## config.mk

```make
export PLATFORM = asap7
export DESIGN_NAME = usbf_wb_dma_hs
export DESIGN_NICKNAME = d
export VERILOG_FILES = /design/src/rtl/usbf_wb_dma_pkg.sv /design/src/rtl/usbf_dma_ch.sv /design/src/rtl/usbf_wb_dma_hs.sv
export SDC_FILE = /design/constraint.sdc
export NUM_CORES = 2
export LEC_CHECK = 0
export ABC_AREA = 1
export BUFFER_PORTS_ARGS = -buffer_cell BUFx2_ASAP7_75t_R
export CELL_PAD_IN_SITES_DETAIL_PLACEMENT = 1
export CELL_PAD_IN_SITES_GLOBAL_PLACEMENT = 2
export CORE_MARGIN = 1
export CORE_UTILIZATION = 30
export CORNER = BC
export DETAILED_ROUTE_END_ITERATION = 12
export PLACE_DENSITY = 0.6
export SETUP_SLACK_MARGIN = 30.0
export SLEW_MARGIN = 15
export SYNTH_ARGS = -nofsm -noshare
export SYNTH_HDL_FRONTEND = slang
export SYNTH_SLANG_ARGS = --single-unit
export TNS_END_PERCENT = 1
```

## constraint.sdc

```tcl
# times in ps, capacitances in fF
create_clock -name clk -period 603 [get_ports clk]
set_input_delay 60.3 -clock clk [delete_from_list [all_inputs] [get_ports clk]]
set_output_delay 60.3 -clock clk [all_outputs]
set_load 2 [all_outputs]
```

## src/rtl/usbf_wb_dma_pkg.sv

```systemverilog
// Shared definitions for the Wishbone DMA handshake controller: register word offsets and channel states.
package usbf_wb_dma_pkg;

   // Word offsets, i.e. wb_addr_i[7:2]
   localparam logic [5:0] REG_GCTRL    = 6'h00;
   localparam logic [5:0] REG_CH_EN    = 6'h01;
   localparam logic [5:0] REG_DONE     = 6'h02;
   localparam logic [5:0] REG_ERR      = 6'h03;
   localparam logic [5:0] REG_INTA_MSK = 6'h04;
   localparam logic [5:0] REG_INTB_MSK = 6'h05;
   localparam logic [5:0] REG_CNT_BASE = 6'h10;

   typedef enum logic [1:0] {
      IDLE,
      REQ,
      GAP
   } ch_state_e;

endpackage

```

## src/rtl/usbf_dma_ch.sv

```systemverilog
// One DMA handshake channel: request FSM, remaining transfer count and ack timeout counter.
module usbf_dma_ch
   import usbf_wb_dma_pkg::*;
#(
   parameter int CNT_W   = 16,
   parameter int ACK_TMO = 255
) (
   input  logic             clk,
   input  logic             reset,
   input  logic             enable,
   input  logic             ep_rdy,
   input  logic             ack,
   input  logic             cnt_load,
   input  logic [CNT_W-1:0] cnt_wdata,
   output logic             req,
   output logic             done_pulse,
   output logic             err_pulse,
   output logic [CNT_W-1:0] cnt
);

   localparam int               TMO_W    = $clog2(ACK_TMO);
   localparam logic [TMO_W-1:0] TMO_LAST = TMO_W'(ACK_TMO - 1);

   ch_state_e        state;
   logic [TMO_W-1:0] tmo;
   logic             active;
   logic             in_req;

   assign active = enable & ep_rdy;
   assign in_req = (state == REQ) & ~cnt_load;

   // Flags fire on the edge the FSM leaves REQ; an ack always beats a timeout
   assign done_pulse = in_req & ack & (cnt == CNT_W'(1));
   assign err_pulse  = in_req & ~ack & active & (tmo == TMO_LAST);

   always_ff @(posedge clk or negedge reset) begin
      if (!reset) begin
         state <= IDLE;
         req   <= 1'b0;
         tmo   <= '0;
         cnt   <= '0;
      end else if (cnt_load) begin
         state <= IDLE;
         req   <= 1'b0;
         tmo   <= '0;
         cnt   <= cnt_wdata;
      end else begin
         case (state)
            IDLE: begin
               if (active && cnt != '0) begin
                  state <= REQ;
                  req   <= 1'b1;
                  tmo   <= '0;
               end
            end
            REQ: begin
               if (ack) begin
                  cnt   <= cnt - CNT_W'(1);
                  tmo   <= '0;
                  req   <= 1'b0;
                  state <= (cnt == CNT_W'(1)) ? IDLE : GAP;
               end else if (!active || tmo == TMO_LAST) begin
                  tmo   <= '0;
                  req   <= 1'b0;
                  state <= IDLE;
               end else begin
                  tmo <= tmo + 1'b1;
               end
            end
            GAP:     state <= IDLE;
            default: begin
               state <= IDLE;
               req   <= 1'b0;
            end
         endcase
      end
   end

endmodule

```

## src/rtl/usbf_wb_dma_hs.sv

```systemverilog
// Wishbone-programmable multi-channel DMA req/ack handshake controller with done/timeout interrupts.
module usbf_wb_dma_hs
   import usbf_wb_dma_pkg::*;
#(
   parameter int NUM_CH  = 16,
   parameter int ADDR_W  = 18,
   parameter int CNT_W   = 16,
   parameter int ACK_TMO = 255
) (
   input  logic              clk,
   input  logic              reset,
   input  logic [ADDR_W-1:0] wb_addr_i,
   input  logic [31:0]       wb_data_i,
   output logic [31:0]       wb_data_o,
   output logic              wb_ack_o,
   input  logic              wb_we_i,
   input  logic              wb_stb_i,
   input  logic              wb_cyc_i,
   output logic              inta_o,
   output logic              intb_o,
   input  logic [NUM_CH-1:0] ep_rdy_i,
   output logic [NUM_CH-1:0] dma_req_o,
   input  logic [NUM_CH-1:0] dma_ack_i
);

   logic [5:0]        word;
   logic              acc, wr;
   logic              gctrl;
   logic [NUM_CH-1:0] ch_en, done, err, inta_msk, intb_msk;
   logic [NUM_CH-1:0] done_p, err_p, cnt_load, w1c_done, w1c_err;
   logic [CNT_W-1:0]  cnt [NUM_CH];
   logic [31:0]       rdata;
   logic              unused_bits;

   assign word        = wb_addr_i[7:2];
   assign acc         = wb_stb_i & wb_cyc_i & ~wb_ack_o;
   assign wr          = acc & wb_we_i;
   assign w1c_done    = (wr && word == REG_DONE) ? wb_data_i[NUM_CH-1:0] : '0;
   assign w1c_err     = (wr && word == REG_ERR)  ? wb_data_i[NUM_CH-1:0] : '0;
   assign unused_bits = ^{wb_addr_i, wb_data_i};

   for (genvar c = 0; c < NUM_CH; c++) begin : g_ch
      assign cnt_load[c] = wr && (word == REG_CNT_BASE + 6'(c));

      usbf_dma_ch #(
         .CNT_W   (CNT_W),
         .ACK_TMO (ACK_TMO)
      ) u_ch (
         .clk        (clk),
         .reset      (reset),
         .enable     (gctrl & ch_en[c]),
         .ep_rdy     (ep_rdy_i[c]),
         .ack        (dma_ack_i[c]),
         .cnt_load   (cnt_load[c]),
         .cnt_wdata  (wb_data_i[CNT_W-1:0]),
         .req        (dma_req_o[c]),
         .done_pulse (done_p[c]),
         .err_pulse  (err_p[c]),
         .cnt        (cnt[c])
      );
   end

   always_comb begin
      rdata = '0;
      case (word)
         REG_GCTRL:    rdata = 32'(gctrl);
         REG_CH_EN:    rdata = 32'(ch_en);
         REG_DONE:     rdata = 32'(done);
         REG_ERR:      rdata = 32'(err);
         REG_INTA_MSK: rdata = 32'(inta_msk);
         REG_INTB_MSK: rdata = 32'(intb_msk);
         default: begin
            for (int c = 0; c < NUM_CH; c++) begin
               if (word == REG_CNT_BASE + 6'(c)) rdata = 32'(cnt[c]);
            end
         end
      endcase
   end

   always_ff @(posedge clk or negedge reset) begin
      if (!reset) begin
         wb_ack_o  <= 1'b0;
         wb_data_o <= '0;
         gctrl     <= 1'b0;
         ch_en     <= '0;
         done      <= '0;
         err       <= '0;
         inta_msk  <= '0;
         intb_msk  <= '0;
         inta_o    <= 1'b0;
         intb_o    <= 1'b0;
      end else begin
         wb_ack_o  <= acc;
         wb_data_o <= acc ? rdata : '0;
         if (wr && word == REG_GCTRL)    gctrl    <= wb_data_i[0];
         if (wr && word == REG_INTA_MSK) inta_msk <= wb_data_i[NUM_CH-1:0];
         if (wr && word == REG_INTB_MSK) intb_msk <= wb_data_i[NUM_CH-1:0];
         // A timed-out channel stays disabled even if software writes CH_EN on the same edge
         if (wr && word == REG_CH_EN) ch_en <= wb_data_i[NUM_CH-1:0] & ~err_p;
         else                         ch_en <= ch_en & ~err_p;
         done   <= (done & ~w1c_done) | done_p;
         err    <= (err & ~w1c_err) | err_p;
         inta_o <= |((done | err) & inta_msk);
         intb_o <= |((done | err) & intb_msk);
      end
   end

endmodule
```

==> impl_results.md <==
- Status: finished, final reports clean
- Synth cell types: 40
- Vias per cell: about 8.1
- Initial DRT Pass Iterations: 5
- Final Critical Period: 396 ps
- #FFs+latches synth: around 530
- Sequential share of the synthesized area: 0.391
- Switching pwr: 2.15 mW
- Seq pwr share: 0.342
- Clk slew on worst S/H paths: 15 ps
- Rows: 153
- DRT Wirelength: 16200 um
- I/O pin count: ~140
- Worst reg2reg startpoint: wb_ack_o
- Chip Width: ~43 um
- Pwr/cell area: 9460 nW/um2
- Vias in the first global route: 33193
- Placeable Area: roughly 1700 um2
- Internal Power: around 3.1 mW
- Worst reg-to-reg path cell count: 8
- Setup TNS: 0 ps
- RSZ-0062 raised after global routing: no
- Largest net degree at the start of global routing: 84
- ANT cells: 0
- Count of pins over their slew limit: 0
- # H-tree levels: 2
- Grt total ovfl: 0
- Area of the mapped netlist: just over 500 um2
- Final #Nets: about 4400
- Routed length per instance: approximately 3.4 um
- Pleak: 290 nW
- Clock share of power: 0.219
- Vias after detailed routing: ~38000
- Comb power frac: 0.439
- Height of the die: roughly 43 um
- Input/output buffers: a little over 90
- CTS root buf: BUFx8
- Fin util: 0.327
- Cells after Synth: 3810
- Clock Skew: between 7 and 8 ps
- Starting Density: 0.302
- Critical path peak fanout: 45
- Switching Share: 0.406
- Worst hold path type: input port to asynchronous set/reset pin
- Synthesis-to-finish area growth: 8.57%
- Final GP Congestion: roughly 0.56
- Worst vdd ir: 2.59 mV
- First-pass GRT wire length: approximately 23000 um
- Top-area cell type share of the netlist area: 0.391
- Fin. Hold Viols: 0
- Clock tree from TritonCTS: built
- CP Launch Point: wb_ack_o
- Commonest non-fill, non-tap cell in the layout: INVx1
- Num CTS Buffers: 36
- Reg2Reg Setup Slack: slightly above 200 ps
- Max-cap violations: 0
- Share of cells above drive strength 1: 0.179
- Routed Antenna Nets: 0
- Crit. End Element: flip-flop
- Die ar.: between 1500 and 2000 um2
- Final Setup Violations: 0
- Critical path required time: between 600 and 700 ps
- Arr. time, crit path: ~450 ps
- DR DRC count: 0
- Critical path class: flip-flop to flip-flop
- Slew of the pin with the lowest slew margin: ~280 ps
- Postcts setup bufs: 0
- Fmax: 2530 MHz
- Worst-case clock buffer depth: 3
- Clock Latency Late Sink: ~76 ps
- Synth area leader: DFFASRHQNx1
- Most frequent cells in the layout: INVx1, DFFASRHQNx1, TIEHIx1
- Slew Limit Headroom: 0.110
- Clock tree sinks: roughly 530
- Yosys warnings: 1
- Dominant cells by area after synthesis: DFFASRHQNx1, AO21x1, INVx1
- Crit share post-route: 0.656
- Total track usage: 0.0997
- 1st-iter DRT viols: between 900 and 1000
- CP startpoint kind: flip-flop
- Synth Area per Inst: 0.135 um2
- Dpl hpwl: 11300 um
## registers in the layout, summed over array words and instances, names as in the netlist
name	cells
ch_en	16
inta_msk	16
g_ch.u_ch.tmo	128
g_ch.u_ch.cnt	256
inta_o	1
err	16
done	16
wb_ack_o	1
gctrl	1
intb_o	1
g_ch.u_ch.req	16
wb_data_o	16
g_ch.u_ch.state	32
intb_msk	16
## power groups by stage
stage          registers [mW]  clock network, mW  logic [mW]
2_1_floorplan            1.77                  0        2.06
3_3_place_gp             1.83                  0        2.31
3_5_place_dp             1.83                  0        2.32
4_1_cts                  1.81               1.18        2.33
5_1_grt                  1.84               1.22        2.44
6_report                 1.81               1.16        2.32
## critical path, cell delays in order (launching register included)
cell         delay, ps
DFFASRHQNx1         44
AND3x1              22
NAND2x2             31
INVx4               45
NAND2x2             42
INVx1               45
NOR2x1              56
AO32x1              27
AO21x1              12
## cells in the mapped netlist, drive strengths merged
cell type,count
AND2,175
AND3,199
AND4,52
AND5,35
AO21,300
AO22,62
AO221,156
AO32,61
AOI21,88
AOI211,16
AOI22,30
AOI221,1
BUF,198
DFFASRHQN,532
INV,598
NAND2,272
NAND3,80
NOR2,277
NOR3,16
OA21,187
OA211,2
OAI21,141
OAI22,73
OR2,9
OR3,10
OR4,47
OR5,7
TIEHI,1
TIELO,1
XNOR2,44
XOR2,140
## logic make-up after synthesis
| family | after synthesis | share of synthesized area |
|---|---|---|
| flip-flops | 532 | 0.391 |
| XOR/XNOR | 184 | 0.0573 |
| buffers and inverters | 796 | 0.0804 |
| AND/OR/NAND/NOR | 1179 | 0.222 |
| other | 2 | 0.000170 |
| AO/OA/AOI/OAI | 1117 | 0.249 |
## routing by layer
metal,up-vias,wire (um),part of all wire,GRT usage
M7,-,0,0,0
M6,0,0,0,0
M5,0,279,0.017,0.0129
M4,160,833,0.051,0.0129
M3,1457,8160,0.50,0.211
M2,23055,6900,0.43,0.247
M1,13483,-,-,-
## layout make-up
cell class / instances / area (um2)
fill: 9580 / 1150
multi-input combinational: 2480 / 272
sequential: 532 / 202
inverter: 598 / 26.4
tie: 548 / 24.0
clock buffer: 52 / 13.3
tap: 383 / 11.2
timing repair buffer: 120 / 9.65
clock inverter: 10 / 1.11
## final timing paths
check	endpoint
hold reg to reg	g_ch[11].u_ch.tmo[3]
setup / recovery	g_ch[6].u_ch.cnt[9]
max in group asynchronous	ch_en[1]
setup reg to reg	g_ch[6].u_ch.cnt[9]
min in group clk	err[8]
hold / removal	g_ch[11].u_ch.cnt[6]
## stage by stage
step	instances	instance area (um2)	power (mW)	hold WS, ps	worst slack, ps
after floorplan	4356	539	3.83	36.2	340
after global placement	4656	544	4.15	37.3	167
after detailed placement	4656	544	4.15	38.1	165
after CTS	4722	559	5.32	0.336	227
after global routing	4723	559	5.49	5.21	192
final	4723	559	5.29	10.6	207
## timing repair
action                                 4_1_cts  5_1_grt
endpoints found under the hold margin       35        0
gates resized for setup                      0        0
hold buffers                                 4        0
No activity file was read; power rests on OpenSTA's default activity.
